==> src/rtl/multi_alarm_scheduler.sv <==
// Alarm-clock sequencer: per-slot hh:mm match, ring / snooze / auto-dismiss, pending queue.
// Optional ALARM_WEEKDAY_EN adds per-slot day-of-week masks (cur_dow, wr_dow ports).
module multi_alarm_scheduler #(
  parameter int NUM_ALARMS = 4,
  parameter int SNOOZE_SEC = 300,
  parameter int RING_SEC   = 60,
  parameter int MAX_SNOOZE = 3,
  localparam int IW = $clog2(NUM_ALARMS)
) (
  input  logic                  clk,
  input  logic                  reset,
  input  logic                  tick_sec,
  input  logic [4:0]            cur_hr,
  input  logic [5:0]            cur_min,
  input  logic [5:0]            cur_sec,
`ifdef ALARM_WEEKDAY_EN
  input  logic [2:0]            cur_dow,
  input  logic [6:0]            wr_dow,
`endif
  input  logic                  wr_en,
  input  logic [IW-1:0]         wr_idx,
  input  logic [4:0]            wr_hr,
  input  logic [5:0]            wr_min,
  input  logic                  wr_on,
  input  logic                  dismiss_btn,
  input  logic                  snooze_btn,
  output logic                  alarm_buzzer,
  output logic [IW-1:0]         ring_idx,
  output logic [NUM_ALARMS-1:0] slot_on,
  output logic [2:0]            snooze_cnt,
  output logic [NUM_ALARMS-1:0] pending
);

  // state  | meaning
  // IDLE   | nothing sounding; serves lowest pending slot next edge
  // RING   | buzzer on; ring counter runs down to auto-dismiss
  // SNOOZE | buzzer off; snooze counter runs down, then rings again
  typedef enum logic [1:0] {S_IDLE, S_RING, S_SNOOZE} state_t;

  localparam logic [11:0]           RING_LOAD   = 12'(RING_SEC);
  localparam logic [11:0]           SNOOZE_LOAD = 12'(SNOOZE_SEC);
  localparam logic [2:0]            MAX_SN      = 3'(MAX_SNOOZE);
  localparam logic [NUM_ALARMS-1:0] ONE         = NUM_ALARMS'(1);

  state_t                state, state_n;
  logic [11:0]           cnt, cnt_n;
  logic [IW-1:0]         ring_idx_n, lowest_idx;
  logic [2:0]            snooze_cnt_n;
  logic [NUM_ALARMS-1:0] pending_n, match, active_mask, served_clr, wr_clr;
  logic                  wr_ok;

  logic [4:0] slot_hr  [NUM_ALARMS];
  logic [5:0] slot_min [NUM_ALARMS];
`ifdef ALARM_WEEKDAY_EN
  logic [6:0] slot_dow [NUM_ALARMS];
`endif

  assign alarm_buzzer = (state == S_RING);
  assign wr_ok = wr_en && (wr_hr <= 5'd23) && (wr_min <= 6'd59) &&
                 ({1'b0, wr_idx} < (IW+1)'(NUM_ALARMS));

  // Matching reads the registered slot contents, so a same-cycle write cannot affect it.
  always_comb begin
    match = '0;
    for (int i = 0; i < NUM_ALARMS; i++) begin
      if (tick_sec && (cur_sec == 6'd0) && slot_on[i] &&
          (cur_hr == slot_hr[i]) && (cur_min == slot_min[i])
`ifdef ALARM_WEEKDAY_EN
          && (((slot_dow[i] >> cur_dow) & 7'd1) != 7'd0)
`endif
         )
        match[i] = 1'b1;
    end
  end

  always_comb begin
    lowest_idx = '0;
    for (int i = NUM_ALARMS-1; i >= 0; i--) begin
      if (pending[i]) lowest_idx = IW'(i);
    end
  end

  always_comb begin
    state_n      = state;
    cnt_n        = cnt;
    ring_idx_n   = ring_idx;
    snooze_cnt_n = snooze_cnt;
    served_clr   = '0;
    case (state)
      S_IDLE: begin
        if (pending != '0) begin
          state_n      = S_RING;
          ring_idx_n   = lowest_idx;
          served_clr   = ONE << lowest_idx;
          cnt_n        = RING_LOAD;
          snooze_cnt_n = 3'd0;
        end
      end
      S_RING: begin
        if (dismiss_btn) begin
          state_n = S_IDLE;
          cnt_n   = '0;
        end else if (snooze_btn) begin
          if (snooze_cnt < MAX_SN) begin
            state_n      = S_SNOOZE;
            snooze_cnt_n = snooze_cnt + 3'd1;
            cnt_n        = SNOOZE_LOAD;
          end else begin
            state_n = S_IDLE;
            cnt_n   = '0;
          end
        end else if (tick_sec) begin
          if (cnt <= 12'd1) begin
            state_n = S_IDLE;
            cnt_n   = '0;
          end else begin
            cnt_n = cnt - 12'd1;
          end
        end
      end
      S_SNOOZE: begin
        if (dismiss_btn) begin
          state_n = S_IDLE;
          cnt_n   = '0;
        end else if (tick_sec) begin
          if (cnt <= 12'd1) begin
            state_n = S_RING;
            cnt_n   = RING_LOAD;
          end else begin
            cnt_n = cnt - 12'd1;
          end
        end
      end
      default: begin
        state_n = S_IDLE;
        cnt_n   = '0;
      end
    endcase
  end

  always_comb begin
    active_mask = (state != S_IDLE) ? (ONE << ring_idx) : '0;
    wr_clr      = (wr_ok && !wr_on) ? (ONE << wr_idx) : '0;
    pending_n   = (pending | (match & ~active_mask)) & ~served_clr & ~wr_clr;
  end

  always_ff @(posedge clk) begin
    if (!reset) begin
      state      <= S_IDLE;
      cnt        <= '0;
      ring_idx   <= '0;
      snooze_cnt <= '0;
      pending    <= '0;
      slot_on    <= '0;
      for (int i = 0; i < NUM_ALARMS; i++) begin
        slot_hr[i]  <= '0;
        slot_min[i] <= '0;
`ifdef ALARM_WEEKDAY_EN
        slot_dow[i] <= 7'h7F;
`endif
      end
    end else begin
      state      <= state_n;
      cnt        <= cnt_n;
      ring_idx   <= ring_idx_n;
      snooze_cnt <= snooze_cnt_n;
      pending    <= pending_n;
      if (wr_ok) begin
        slot_hr[wr_idx]  <= wr_hr;
        slot_min[wr_idx] <= wr_min;
        slot_on[wr_idx]  <= wr_on;
`ifdef ALARM_WEEKDAY_EN
        slot_dow[wr_idx] <= wr_dow;
`endif
      end
    end
  end

endmodule

==> config.mk <==
export PLATFORM = asap7
export DESIGN_NAME = multi_alarm_scheduler
export DESIGN_NICKNAME = d
export VERILOG_FILES = /design/src/rtl/multi_alarm_scheduler.sv
export SDC_FILE = /design/constraint.sdc
export NUM_CORES = 1
export LEC_CHECK = 0
export ABC_AREA = 0
export BUFFER_PORTS_ARGS = -buffer_cell BUFx4_ASAP7_75t_R
export CAP_MARGIN = 25
export CORE_UTILIZATION = 55
export CORNER = WC
export DETAILED_ROUTE_END_ITERATION = 6
export PLACE_DENSITY = 0.77
export SETUP_SLACK_MARGIN = 2.0
export SYNTH_ARGS = -nofsm -noshare
export SYNTH_HDL_FRONTEND = slang
export SYNTH_SLANG_ARGS = --single-unit
export TNS_END_PERCENT = 20
==> constraint.sdc <==
# times in ps, capacitances in fF
create_clock -name clk -period 690 [get_ports clk]
set_input_delay 138 -clock clk [delete_from_list [all_inputs] [get_ports clk]]
set_output_delay 138 -clock clk [all_outputs]
set_load 2 [all_outputs]
==> asap7_excerpts/config.mk <==
# Some lines of asap7/config.mk
# The design's config.mk overrides what is set with ?=.
export DONT_USE_CELLS          = *x1p*_ASAP7* *xp*_ASAP7*
export DONT_USE_CELLS          += SDF* ICG*
export MIN_ROUTING_LAYER       ?= M2
export MIN_CLK_ROUTING_LAYER   ?= M4
export MAX_ROUTING_LAYER       ?= M7
==> asap7_excerpts/tech.lef <==
# Some lines of asap7/lef/asap7_tech_1x_201209.lef
LAYER M2
  TYPE ROUTING ;
  DIRECTION HORIZONTAL ;
  WIDTH 0.018 ;
  PITCH 0.045 0.036 ;
END M2
LAYER M3
  TYPE ROUTING ;
  DIRECTION VERTICAL ;
  PITCH 0.036 ;
  WIDTH 0.018 ;
END M3
LAYER M4
  TYPE ROUTING ;
  DIRECTION HORIZONTAL ;
  PITCH 0.048 ;
  WIDTH 0.024 ;
END M4
LAYER M5
  TYPE ROUTING ;
  DIRECTION VERTICAL ;
  PITCH 0.048 ;
  WIDTH 0.024 ;
END M5
LAYER M6
  TYPE ROUTING ;
  DIRECTION HORIZONTAL ;
  PITCH 0.064 ;
  WIDTH 0.032 ;
END M6
LAYER M7
  TYPE ROUTING ;
  DIRECTION VERTICAL ;
  PITCH 0.064 ;
  WIDTH 0.032 ;
  TYPE ROUTING ;
  DIRECTION VERTICAL ;
END M7
# Some lines of asap7/lef/asap7sc7p5t_28_R_1x_220121a.lef
SITE asap7sc7p5t
  CLASS CORE ;
  SIZE 0.054 BY 0.270 ;
END asap7sc7p5t
==> asap7_excerpts/setRC.tcl <==
# Some lines of asap7/setRC.tcl
# kohm/um and fF/um, for estimates until the routed wires are extracted.
set_layer_rc -layer M2 -resistance 4.62311E-02 -capacitance 1.84542E-01
set_layer_rc -layer M3 -resistance 3.63251E-02 -capacitance 1.53955E-01
set_layer_rc -layer M4 -resistance 2.03083E-02 -capacitance 1.89434E-01
set_layer_rc -layer M5 -resistance 1.93005E-02 -capacitance 1.71593E-01
set_layer_rc -layer M6 -resistance 1.18619E-02 -capacitance 1.76146E-01
set_layer_rc -layer M7 -resistance 1.25311E-02 -capacitance 1.47030E-01
set_wire_rc -signal -resistance 3.23151E-02 -capacitance 1.73323E-01
set_wire_rc -clock -resistance 5.13971E-02 -capacitance 1.44549E-01
==> asap7_excerpts/cells.lib <==
/* Excerpt of the cell library that the flow read, with its values unchanged. Cells: for some kinds
   of gate, the type with the most instances after synthesis (run 1). It also covers part of the
   worst setup path after layout (run 1). Some of that path's arcs have their delay table, with only
   the index points near the path's slews and loads. Further tables are examples, with their first
   few index points only. Units and nominal conditions, the same in each file, are given once.
   Everything else is left out. */
/* asap7/lib/NLDM/asap7sc7p5t_INVBUF_RVT_SS_nldm_220122.lib.gz */
library (asap7sc7p5t_INVBUF_RVT_SS_nldm_211120) {
  delay_model : table_lookup;
  capacitive_load_unit (1,ff);
  leakage_power_unit : "1pW";
  time_unit : "1ps";
  voltage_unit : "1V";
  input_threshold_pct_fall : 50;
  input_threshold_pct_rise : 50;
  nom_temperature : 100;
  nom_voltage : 0.63;
  output_threshold_pct_fall : 50;
  output_threshold_pct_rise : 50;
  slew_lower_threshold_pct_fall : 10;
  slew_lower_threshold_pct_rise : 10;
  slew_upper_threshold_pct_fall : 90;
  slew_upper_threshold_pct_rise : 90;
  operating_conditions (PVT_0P63V_100C) {
    process : 1;
    temperature : 100;
    voltage : 0.63;
  }
  lu_table_template (delay_template_7x7_x1) {
    variable_1 : input_net_transition;
    variable_2 : total_output_net_capacitance;
  }
  cell (BUFx2_ASAP7_75t_R) {
    area : 0.0729;
    leakage_power () {
      value : 1885.9;
    }
    pin (Y) {
      direction : output;
      function : "A";
      max_capacitance : 92.16;
    }
    pin (A) {
      direction : input;
      capacitance : 0.5065;
    }
  }
  cell (BUFx4_ASAP7_75t_R) {
    area : 0.10206;
    pin (Y) {
      direction : output;
      function : "A";
      max_capacitance : 184.32;
      timing () {
        related_pin : "A";
        timing_sense : positive_unate;
        timing_type : combinational;
        cell_fall (delay_template_7x7_x1) {
          index_1 ("20, 40, 80");
          index_2 ("2.88, 5.76");
          values ( \
            "44.8485, 50.4083", \
            "52.3152, 57.8161", \
            "66.2139, 71.813" \
          );
        }
      }
    }
    pin (A) {
      direction : input;
      capacitance : 0.511385;
    }
  }
  cell (INVx1_ASAP7_75t_R) {
    area : 0.04374;
    leakage_power () {
      value : 707.158;
    }
    pin (Y) {
      direction : output;
      function : "!A";
      max_capacitance : 46.08;
      timing () {
        related_pin : "A";
        timing_sense : negative_unate;
        timing_type : combinational;
        cell_fall (delay_template_7x7_x1) {
          index_1 ("80, 160, 320");
          index_2 ("1.44, 2.88");
          values ( \
            "32.2549, 44.0278", \
            "43.8698, 60.0924", \
            "59.4999, 82.2933" \
          );
        }
      }
    }
    pin (A) {
      direction : input;
      capacitance : 0.578766;
    }
  }
}
/* asap7/lib/NLDM/asap7sc7p5t_SEQ_RVT_SS_nldm_220123.lib */
library (asap7sc7p5t_SEQ_RVT_SS_nldm_220123) {
  lu_table_template (delay_template_7x7) {
    variable_1 : input_net_transition;
    variable_2 : total_output_net_capacitance;
  }
  power_lut_template (passive_power_template_7x1) {
    variable_1 : input_transition_time;
  }
  cell (DFFHQNx1_ASAP7_75t_R) {
    area : 0.2916;
    leakage_power () {
      value : 3148.24;
    }
    pin (QN) {
      direction : output;
      function : "IQN";
      max_capacitance : 46.08;
      timing () {
        related_pin : "CLK";
        timing_sense : non_unate;
        timing_type : rising_edge;
        cell_rise (delay_template_7x7) {
          index_1 ("20, 40, 80");
          index_2 ("5.76, 11.52");
          values ( \
            "115.641, 153.635", \
            "122.435, 160.434", \
            "132.8, 170.79" \
          );
        }
      }
    }
    pin (CLK) {
      direction : input;
      capacitance : 0.446638;
      internal_power () {
        when : "(!D * !QN)";
        fall_power (passive_power_template_7x1) {
          index_1 ("5, 10");
          values ( \
            "0.451302, 0.449199" \
          );
        }
      }
    }
    pin (D) {
      direction : input;
      capacitance : 0.524726;
    }
    ff (IQN,IQNN) {
      clocked_on : "CLK";
      next_state : "!D";
    }
  }
}
/* asap7/lib/NLDM/asap7sc7p5t_SIMPLE_RVT_SS_nldm_211120.lib.gz */
library (asap7sc7p5t_SIMPLE_RVT_SS_nldm_211120) {
  lu_table_template (delay_template_7x7_x1) {
    variable_1 : input_net_transition;
    variable_2 : total_output_net_capacitance;
  }
  cell (AND2x2_ASAP7_75t_R) {
    area : 0.08748;
    pin (Y) {
      direction : output;
      function : "(A * B)";
      max_capacitance : 92.16;
      timing () {
        related_pin : "A";
        timing_sense : positive_unate;
        timing_type : combinational;
        cell_fall (delay_template_7x7_x1) {
          index_1 ("40, 80");
          index_2 ("1.44, 2.88, 5.76");
          values ( \
            "42.3114, 47.0452, 55.0957", \
            "54.4402, 59.4088, 67.629" \
          );
        }
      }
    }
    pin (A) {
      direction : input;
      capacitance : 0.447496;
    }
    pin (B) {
      direction : input;
      capacitance : 0.490388;
    }
  }
}
* Cells and area after synthesis (run 1), for the excerpt's cell types *
cells by type
  library cell                   number  area of all instances (sq um)
  DFFHQNx1                       71      20.704
  BUFx2                          57      4.155
  INVx1                          52      2.274
  AND2x2                         19      1.662
  types not in the excerpt (32)  254     28.781
  all cells                      453     57.576

* Slew, load and delay along the final worst setup path (run 1) *
With extracted wires. A load is pins plus wire; the timer also models wire resistance, so a delay can differ from the table's value at that load.

start of the path
  path type = reg2out
  clock arrival at the launching flip-flop = 97.5 ps

arc by arc
  library cell  timing arc  transitions   input wire delay (ps)  input transition (ps)  output load (fF)  arc delay (ps)  output arrival (ps)
  DFFHQNx1      CLK -> QN   rise -> rise  0.0                    57.9                   8.51              144.6           242.1
  INVx1         A -> Y      rise -> fall  1.1                    140.1                  1.64              43.0            286.2
  AND2x2        A -> Y      fall -> fall  0.1                    47.9                   1.98              46.4            332.7
  BUFx4         A -> Y      fall -> fall  0.2                    21.4                   2.14              43.9            376.8

end of the path
  data arrival time = 377.0 ps
  required time = 552.0 ps
  path slack = 175.0 ps

==> results of run 1 <==
[worst reg2reg max path: cells and delay by family (launching register included)]
kind / cells / stage delay [ps]
DFF: 1 / 138
AOI/OAI and AO/OA: 3 / 183
buffers and inverters: 1 / 40
and+or+nand+nor: 2 / 111
[routing by layer]
layer / vias to the layer above / global-route usage
M1: 1527 / -
M2: 2146 / 0.233
M3: 252 / 0.181
M4: 37 / 0.0249
M5: 0 / 0.0359
M6: 0 / 0
M7: - / 0
[cells in the mapped netlist (6+ instances only)]
cell      number
OR5x1          6
OA211x2       31
OA21x2         9
NAND2x1       28
OR3x1          9
AO21x1        24
DFFHQNx1      71
AND2x2        19
XNOR2x2       39
INVx1         52
OR4x1          7
AOI21x1        7
AO32x1        23
AND3x1        22
NOR2x1         9
BUFx2         57
[power by group]
group / switching [mW] / internal [mW] / leakage, nW
Sequential: 0.0112 / 0.111 / 183
Clock: 0.0350 / 0.0339 / 31.5
Combinational: 0.0544 / 0.0686 / 570
[per-stage QoR]
stage          setup WS [ps]  cell area (um2)   util  instances
4_1_cts                  175             61.9  0.610        530
3_5_place_dp             149             60.0  0.592        514
3_3_place_gp             157             60.0  0.592        514
6_report                 175             61.9  0.610        530
5_1_grt                  152             61.9  0.610        530
2_1_floorplan            178             57.6      -        453
[sequential cells by signal, indices dropped and copies added, names as in the netlist]
register / cells
snooze_cnt: 3
ring_idx: 2
cnt: 12
slot_on: 4
state: 2
slot_min: 24
slot_hr: 20
pending: 4
[area by class of cell]
cell class	count	area (um2)	share of cell area
tap	74	2.16	0.0349
clock inverter	2	0.190	0.00306
inverter	55	2.46	0.0398
multi-input combinational	264	29.6	0.479
clock buffer	14	1.65	0.0266
timing repair buffer	50	5.10	0.0825
sequential	71	20.7	0.335
[kinds of logic (layout without fill, tap and decap cells)]
group | count (synthesis) | after routing | share of synthesized area
AND/OR/NAND/NOR | 114 | 114 | 0.187
flip-flops | 71 | 71 | 0.360
buffers and inverters | 118 | 121 | 0.126
AO/OA/AOI/OAI | 110 | 110 | 0.216
XOR/XNOR | 40 | 40 | 0.111
[worst paths after layout]
kind	from	slack, ps	end	cells after the start
worst max-delay path	state[0]	175	alarm_buzzer	3
worst min-delay path	wr_hr[3]	83	slot_hr[2][3]	2
worst max register to register	state[1]	194	cnt[0]	6
worst min register to register	cnt[11]	97	cnt[11]	2
==> reports/qor.log, run 1 <==
qor: clock_tree.tritoncts.num_buffers 9
qor: drt.wl_m3 530 um
qor: worst_setup_path.delay_of_the_slowest_critical_path_stage 145 ps
qor: sta.hold-worst-slack 83.4 ps
qor: yosys.ys_ff_latch 71
qor: power.power.density 5100 mW/mm2
qor: global_route.groute.usage.overall 0.0967
qor: run_status.status complete, no violations
qor: worst_setup_path.critical_path.startpoint_type flop
qor: sta.fin_crit_sh 0.746
qor: worst_setup_path.cp.buffers_inverters 2
qor: drt.uppermost_layer_routed M5
qor: clock_tree.postCtsSetupBuffers 0
qor: finish.insertedDiodeCount 0
qor: floorplan.fp.dieH 12.2 um
qor: drt.detail_route.wirelength.m2 437 um
qor: yosys.synthesis.nets 490
qor: yosys.seq_area_frac_synth 0.360
qor: drt.iter_0_drt_violations 93
qor: place.place.detailed.hpwl 877 um
qor: clock_tree.clk_pin_slew 60 ps
qor: yosys.synth-warning-count 1
qor: sta.timing_hold_violations_final 0
qor: drt.firstDrtPassIters 4
qor: sta.relSlewSlack 0.129
qor: sta.timing.final.max_slew_violations 0
qor: drt.routedWlPerCell 2.17 um
qor: worst_setup_path.critical_path.slowest_cell DFFHQNx1
qor: place.place.gp.congestion 0.563
qor: sta.setup_viol_count_final 0
qor: run.max-cap-violations 0
qor: clock_tree.tritoncts_clock_tree done
qor: global_route.globalRouteOverflowTotal 0
qor: finish.layout_common_cells 71 x DFFHQNx1, 52 x INVx1, 50 x BUFx4
qor: sta.upper_clock_frequency_limit 1.94 GHz
qor: finish.final_common_cell DFFHQNx1
qor: drt.wl 1150 um
qor: worst_setup_path.worst-endpoint-arrival 377 ps
qor: yosys.postSynthCellCount 453
qor: sta.min_period 515 ps
qor: global_route.grt_first_pass_wirelength 1840 um
qor: yosys.synth_top_area_cell DFFHQNx1
qor: yosys.syn_area_per_cell 0.127 um2
qor: worst_setup_path.cp_cell_sequence INVx1, AND2x2, BUFx4
qor: sta.setup-tns-final 0 ps
qor: yosys.synthTopCellsByArea DFFHQNx1 36%, XNOR2x2 11%, BUFx2 7.2%, OA211x2 6.3%, AO32x1 4.7%
qor: power.leakage 785 nW
qor: worst_setup_path.crit_fanout 11
qor: finish.layout.filler_cells 543
qor: drt.ant_nets 0
qor: clock_tree.clk_root_buffer_cell BUFx2
qor: yosys.netlist_area 57.6 um2
qor: power.power.ir.vdd_worst 2230 uV
qor: floorplan.die_width 12.2 um
qor: yosys.dominantRegCellSynth DFFHQNx1
qor: drt.via_per_inst 7.48
qor: floorplan.core_region_area 101 um2
qor: sta.skew 11.4 ps
qor: drt.route.vias.total 3962
qor: clock_tree.clkSinkCount 71
qor: drt.m4_length 140 um
qor: floorplan.die_area 150 um2
qor: yosys.ys_types 36
qor: global_route.largest_net_degree_at_the_start_of_global_routing 45
qor: clock_tree.clock_insertion_delay_at_the_later_pin_of_the_skew_report 99 ps
qor: yosys.synth-async-reset-ratio 0
qor: drt.remaining_drc_errors 0
qor: floorplan.initial_utilization 0.568
qor: sta.worst-slew-pin-transition 279 ps
qor: worst_setup_path.endpoint_kind primary output
qor: place.io_buffer_count 50
qor: finish.final_nets 488
qor: floorplan.placement_rows 37
qor: sta.rsz0062_at_grt false
qor: clock_tree.cts_repair_resize_count 0
qor: clock_tree.ctsHtreeMaxLevel 3
qor: yosys.post-synth-top-area-fraction 0.360
qor: worst_setup_path.timing.setup.critical_path_class flop to primary output
qor: global_route.first_global_vias 3699
qor: worst_setup_path.worstPathRequired 552 ps
qor: clock_tree.ctsLongestPathBuffers 2
qor: finish.area_delta_synth_final 7.47%
qor: clock_tree.cts-hold-fix-buffers 0
qor: worst_hold_path.min_path_type input port to flop
qor: finish.drive_gt1_frac 0.393
qor: worst_setup_path.timing.critical_path.max_delay_family flip-flops
qor: floorplan.top_level_ports 51
qor: power.total_power 0.315 mW
(Power assumes the default switching activity.)
==> run 2: changes to the inputs <==
CORE_UTILIZATION = 53   (was 55)
PLACE_DENSITY = 0.78   (was 0.77)
clock period = 432 ps   (was 690 ps; I/O delays follow)
==> reports/qor.log, run 2 (same netlist as run 1, synthesis figures left out) <==
qor: sta.skew 10.7 ps
qor: power.power.ir.vdd_worst 5230 uV
qor: clock_tree.clock_insertion_delay_at_the_later_pin_of_the_skew_report 100 ps
qor: worst_setup_path.endpoint_kind flop
qor: finish.final_nets 520
qor: power.power.density 7680 mW/mm2
qor: finish.drive_gt1_frac 0.439
qor: global_route.groute.usage.overall 0.0939
qor: clock_tree.clk_pin_slew 59 ps
qor: sta.setup_viol_count_final 0
qor: clock_tree.tritoncts.num_buffers 9
qor: clock_tree.ctsHtreeMaxLevel 3
qor: sta.timing_hold_violations_final 0
qor: clock_tree.cts-hold-fix-buffers 0
qor: global_route.grt_first_pass_wirelength 1820 um
qor: floorplan.placement_rows 38
qor: finish.largest_reg_flops 24
qor: sta.timing.final.max_slew_violations 0
qor: floorplan.top_level_ports 51
qor: finish.registers.top_by_ff_count slot_min
qor: global_route.largest_net_degree_at_the_start_of_global_routing 27
qor: sta.fin_crit_sh 0.985
qor: worst_setup_path.worst-endpoint-arrival 519 ps
qor: clock_tree.tritoncts_clock_tree done
qor: global_route.globalRouteOverflowTotal 0
qor: floorplan.core_region_area 106 um2
qor: global_route.first_global_vias 3826
qor: drt.firstDrtPassIters 4
qor: sta.min_period 426 ps
qor: place.pre_cts_slack -32.2 ps
qor: floorplan.die_area 154 um2
qor: worst_setup_path.delay_of_the_slowest_critical_path_stage 110 ps
qor: worst_setup_path.timing.critical_path.max_delay_family simple AND/OR/NAND/NOR gates
qor: drt.routedWlPerCell 2.04 um
qor: worst_setup_path.cp_cell_sequence AND4x2, AND5x2, NOR2x1, AO21x1, OA211x2, OA211x2
qor: sta.upper_clock_frequency_limit 2.35 GHz
qor: finish.insertedDiodeCount 0
qor: finish.area_delta_synth_final 11.7%
qor: clock_tree.clkSinkCount 71
qor: place.place.detailed.hpwl 886 um
qor: worst_setup_path.critical_path.startpoint_type flop
qor: drt.via_per_inst 7.09
qor: worst_setup_path.cp.buffers_inverters 0
qor: worst_setup_path.critical_path.most_common_cell OA211x2
qor: clock_tree.ctsLongestPathBuffers 2
qor: sta.setup_ws 6.50 ps
qor: run_status.status complete, no violations
qor: place.place.gp.congestion 0.563
qor: finish.final_common_cell DFFHQNx1
qor: drt.wl 1150 um
qor: floorplan.initial_utilization 0.541
qor: drt.remaining_drc_errors 0
qor: place.post_place_instance_area 62.7 um2
qor: worst_setup_path.worstPathRequired 525 ps
qor: drt.route.vias.total 3997
qor: worst_hold_path.min_path_type input port to flop
qor: worst_setup_path.critical_path.slowest_cell DFFHQNx1
qor: clock_tree.clk_root_buffer_cell BUFx2
qor: worst_setup_path.crit_fanout 7
qor: drt.iter_0_drt_violations 115
qor: sta.rsz0062_at_grt true
qor: place.placed_cells_incl_taps 546
qor: worst_setup_path.timing.setup.critical_path_class flop to flop
qor: drt.ant_nets 0
qor: floorplan.die_width 12.4 um
qor: finish.final_instance_area 64.3 um2
qor: sta.worst-slew-pin-transition 111 ps
qor: floorplan.fp.dieH 12.4 um
qor: sta.relSlewSlack 0.652
qor: finish.largestRegisters slot_min (24), slot_hr (20), cnt (12)
qor: run.max-cap-violations 0
qor: power.leakage 836 nW
qor: place.io_buffer_count 50
qor: finish.final-instance-count-excl-fill 564
qor: power.total_power 0.494 mW
qor: finish.layout_common_cells 71 x DFFHQNx1, 51 x INVx1, 50 x BUFx4
run 2: cell count changes in the layout (fill, tap and decap cells not counted), sizes merged:
cell / change
BUF: +30
INV: +2
run 2: final cells by class:
class	instances	area [um2]
repair buffers	82	7.87
flip-flops and latches	71	20.7
well taps	76	2.22
clock buffers	12	0.919
fillers	544	42.1
inverters	55	2.48
multi-input cells	264	29.8
clock inverters	4	0.365
run 2: routing by layer:
metal  global-route usage  wire length, um  vias up
M7                      0                0        -
M2                  0.214              444     2119
M3                  0.180              531      251
M1                      -                -     1591
M5                 0.0329               39        0
M6                      0                0        0
M4                 0.0337              136       36
run 2: metrics by stage:
stage	utilization	hold slack [ps]	setup TNS (ps)
6_report	0.605	28.6	0
4_1_cts	0.603	26.4	0
3_5_place_dp	0.589	97.1	-68.2
5_1_grt	0.605	18.6	-2.57
3_3_place_gp	0.589	96.1	-60.7
2_1_floorplan	-	93.0	-19.9
run 2: final timing paths:
| path | cells past startpoint | startpoint | to | slack (ps) |
|---|---|---|---|---|
| worst max-delay path | 6 | cnt[2] | cnt[4] | 6 |
| worst min-delay path | 2 | wr_min[1] | slot_min[2][1] | 29 |
| worst max register to register | 6 | cnt[2] | cnt[4] | 6 |
| worst min register to register | 2 | cnt[11] | cnt[11] | 95 |
run 2: timing repair:
action / CTS / global route
endpoints found under the setup margin: 3 / 5
setup buffers: 2 / 0
cloned: 0 / 0
gates resized for setup: 0 / 7
run 2: power by group:
group	switching [mW]	leakage (nW)	internal (mW)
registers	0.0113	183	0.178
logic	0.0976	634	0.123
clock network	0.0561	18.3	0.0274
total	0.165	836	0.328
==> run 3: changes to the inputs <==
ABC_AREA = 1   (was 0)
==> reports/qor.log, run 3 <==
qor: finish.registers.top_by_ff_count slot_min
qor: worst_setup_path.timing.setup.critical_path_class flop to flop
qor: drt.remaining_drc_errors 0
qor: yosys.seq_area_frac_synth 0.351
qor: worst_setup_path.delay_of_the_slowest_critical_path_stage 121 ps
qor: clock_tree.clkSinkCount 71
qor: power.power_switching_share 0.391
qor: floorplan.initial_utilization 0.549
qor: yosys.syn_area_per_cell 0.130 um2
qor: worst_setup_path.timing.critical_path.max_delay_family simple AND/OR/NAND/NOR gates
qor: yosys.synth.most_common_cell DFFHQNx1
qor: global_route.globalRouteOverflowTotal 0
qor: sta.setup_viol_count_final 0
qor: drt.detail_route.wirelength.m2 457 um
qor: yosys.synth_top_area_cell DFFHQNx1
qor: finish.largest_reg_flops 24
qor: yosys.synthTopCellsByArea DFFHQNx1 35%, OAI22x1 10%, NOR2x1 7.0%, NAND2x1 6.4%, AOI21x1 4.9%
qor: yosys.post-synth-top-area-fraction 0.351
qor: clock_tree.clock_insertion_delay_at_the_later_pin_of_the_skew_report 101 ps
qor: drt.firstDrtPassIters 3
qor: global_route.first_global_vias 3958
qor: drt.m4_length 109 um
qor: worst_setup_path.critical_path.most_common_cell AOI21x1
qor: floorplan.fp.dieH 12.6 um
qor: worst_hold_path.hp-start wr_on
qor: yosys.postSynthCellCount 454
qor: finish.insertedDiodeCount 0
qor: worst_hold_path.min_path_type input port to flop
qor: clock_tree.ctsHtreeMaxLevel 3
qor: clock_tree.ctsLongestPathBuffers 2
qor: drt.wl_m3 575 um
qor: drt.via_per_inst 6.89
qor: drt.routedWlPerCell 1.98 um
qor: power.p_comb_frac 0.465
qor: worst_hold_path.worstHoldPathCells 3
qor: sta.worst-slew-pin-transition 213 ps
qor: sta.rsz0062_at_grt false
qor: floorplan.die_width 12.6 um
qor: clock_tree.tritoncts.num_buffers 9
qor: floorplan.top_level_ports 51
qor: clock_tree.clk_pin_slew 64 ps
qor: worst_setup_path.worstRegToRegCells 8
qor: finish.layout.filler_cells 576
qor: drt.uppermost_layer_routed M5
qor: worst_setup_path.critical_path.startpoint_type flop
qor: global_route.largest_net_degree_at_the_start_of_global_routing 14
qor: worst_setup_path.worstPathRequired 509 ps
qor: place.placed_cells_incl_taps 580
qor: sta.upper_clock_frequency_limit 2.40 GHz
qor: sta.timing_hold_violations_final 0
qor: power.leakage 832 nW
qor: yosys.synth-async-reset-ratio 0
qor: drt.route.vias.total 4154
qor: worst_setup_path.endpoint_kind flop
qor: floorplan.core_region_area 107 um2
qor: global_route.grt_first_pass_wirelength 1940 um
qor: drt.iter_0_drt_violations 39
qor: global_route.groute.usage.overall 0.0956
qor: clock_tree.clk_root_buffer_cell BUFx2
qor: power.power.density 8670 mW/mm2
qor: sta.skew 11.4 ps
qor: worst_hold_path.endpoint_of_the_worst_hold_timing_path pending[3]
qor: floorplan.die_area 158 um2
qor: run_status.status complete, no violations
qor: place.place.gp.congestion 0.586
qor: finish.layout_common_cells 71 x DFFHQNx1, 61 x INVx1, 50 x BUFx4
qor: finish.final_common_cell DFFHQNx1
qor: power.clock_network_power_share 0.202
qor: power.total_power 0.596 mW
qor: finish.final-instance-count-excl-fill 603
qor: worst_setup_path.rr_endpoint cnt[1]
qor: sta.relSlewSlack 0.335
qor: floorplan.placement_rows 38
qor: place.place.detailed.hpwl 951 um
qor: sta.setup-tns-final 0 ps
qor: sta.fin_crit_sh 0.964
qor: finish.drive_gt1_frac 0.277
qor: yosys.synthesis.nets 491
qor: finish.final_nets 559
qor: yosys.ys_types 33
qor: sta.min_period 416 ps
qor: yosys.dominantRegCellSynth DFFHQNx1
qor: place.io_buffer_count 50
qor: clock_tree.tritoncts_clock_tree done
qor: finish.multi_input_area 33.5 um2
qor: worst_setup_path.critical_path.slowest_cell DFFHQNx1
qor: run.max-cap-violations 0
qor: drt.wl 1200 um
qor: power.power.ir.vdd_worst 5610 uV
qor: yosys.netlist_top_cells_count 71 x DFFHQNx1, 61 x INVx1, 47 x NOR2x1
qor: worst_setup_path.rrSetupSlack 16 ps
qor: power.part_of_the_power_in_registers 0.334
qor: sta.timing.final.max_slew_violations 0
qor: finish.area_delta_synth_final 16.6%
qor: finish.largestRegisters slot_min (24), slot_hr (20), cnt (12)
qor: worst_setup_path.cp.buffers_inverters 1
qor: power.internal-power 0.362 mW
qor: finish.storage_cell_area 20.7 um2
qor: worst_setup_path.cp_cell_sequence BUFx6f, NOR2x2, NAND2x1, AOI21x1, AOI21x1, NAND2x2, AND2x4, AND3x4
qor: power.switching_power 0.233 mW
qor: yosys.netlist_area 59.0 um2
qor: drt.ant_nets 0
qor: sta.hold-worst-slack 25.5 ps
qor: worst_setup_path.rr_startpoint state[0]
qor: yosys.synth-warning-count 1
qor: yosys.ys_ff_latch 71
qor: worst_setup_path.worst-endpoint-arrival 494 ps
qor: worst_setup_path.crit_fanout 6
## run 3: repair_timing
action,CTS,global route
endpoints found under the hold margin,0,0
hold buffers,0,0
endpoints found under the setup margin,0,4
gates resized for setup,0,1
setup buffers,0,7
## run 3: worst register-to-register path, stage delays in order (launching register included)
cell	delay, ps
DFFHQNx1	121
BUFx6f	44
NOR2x2	20
NAND2x1	19
AOI21x1	29
AOI21x1	44
NAND2x2	38
AND2x4	42
AND3x4	39
## run 3: through the flow
step	instance area (um2)	setup WS [ps]	utilization
2_1_floorplan	59.0	34.6	-
3_3_place_gp	66.1	25.1	0.615
3_5_place_dp	66.1	17.2	0.615
4_1_cts	68.2	8.43	0.634
5_1_grt	68.8	4.27	0.640
6_report	68.8	15.5	0.640
## run 3: layout make-up
type / count / share of cell area
multi-input cells: 301 / 0.488
flip-flops and latches: 71 / 0.301
repair buffers: 74 / 0.106
inverters: 65 / 0.0441
well taps: 76 / 0.0322
clock buffers: 12 / 0.0240
clock inverters: 4 / 0.00530
## run 3: cells by family (layout without fill, tap and decap cells)
logic type | count (synthesis) | in the layout | share of synthesized area
AO/OA/AOI/OAI | 139 | 139 | 0.283
XOR/XNOR | 22 | 22 | 0.0598
buffers and inverters | 82 | 155 | 0.0803
flip-flops | 71 | 71 | 0.351
AND/OR/NAND/NOR | 140 | 140 | 0.226
## run 3: worst max path at each step
stage	from	end	depth (start not counted)
detailed placement	state[0]	cnt[10]	7
finish	state[0]	cnt[1]	8
CTS	state[0]	cnt[10]	7
global placement	wr_min[5]	slot_hr[2][0]	7
global route	state[0]	cnt[11]	9
floorplan	cnt[4]	cnt[1]	7
## run 3: power by group through the flow
| stage | Clock [mW] | Sequential (mW) | Combinational [mW] |
|---|---|---|---|
| final | 0.120 | 0.199 | 0.277 |
| after global routing | 0.127 | 0.200 | 0.291 |
| after CTS | 0.121 | 0.199 | 0.262 |
| after detailed placement | 0 | 0.206 | 0.262 |
| after global placement | 0 | 0.206 | 0.259 |
| after floorplan | 0 | 0.203 | 0.229 |
## run 3: metal layers
| metal | up-vias | track usage |
|---|---|---|
| M4 | 47 | 0.0287 |
| M6 | 0 | 0 |
| M3 | 243 | 0.185 |
| M1 | 1661 | - |
| M2 | 2203 | 0.216 |
| M5 | 0 | 0.0379 |
| M7 | - | 0 |
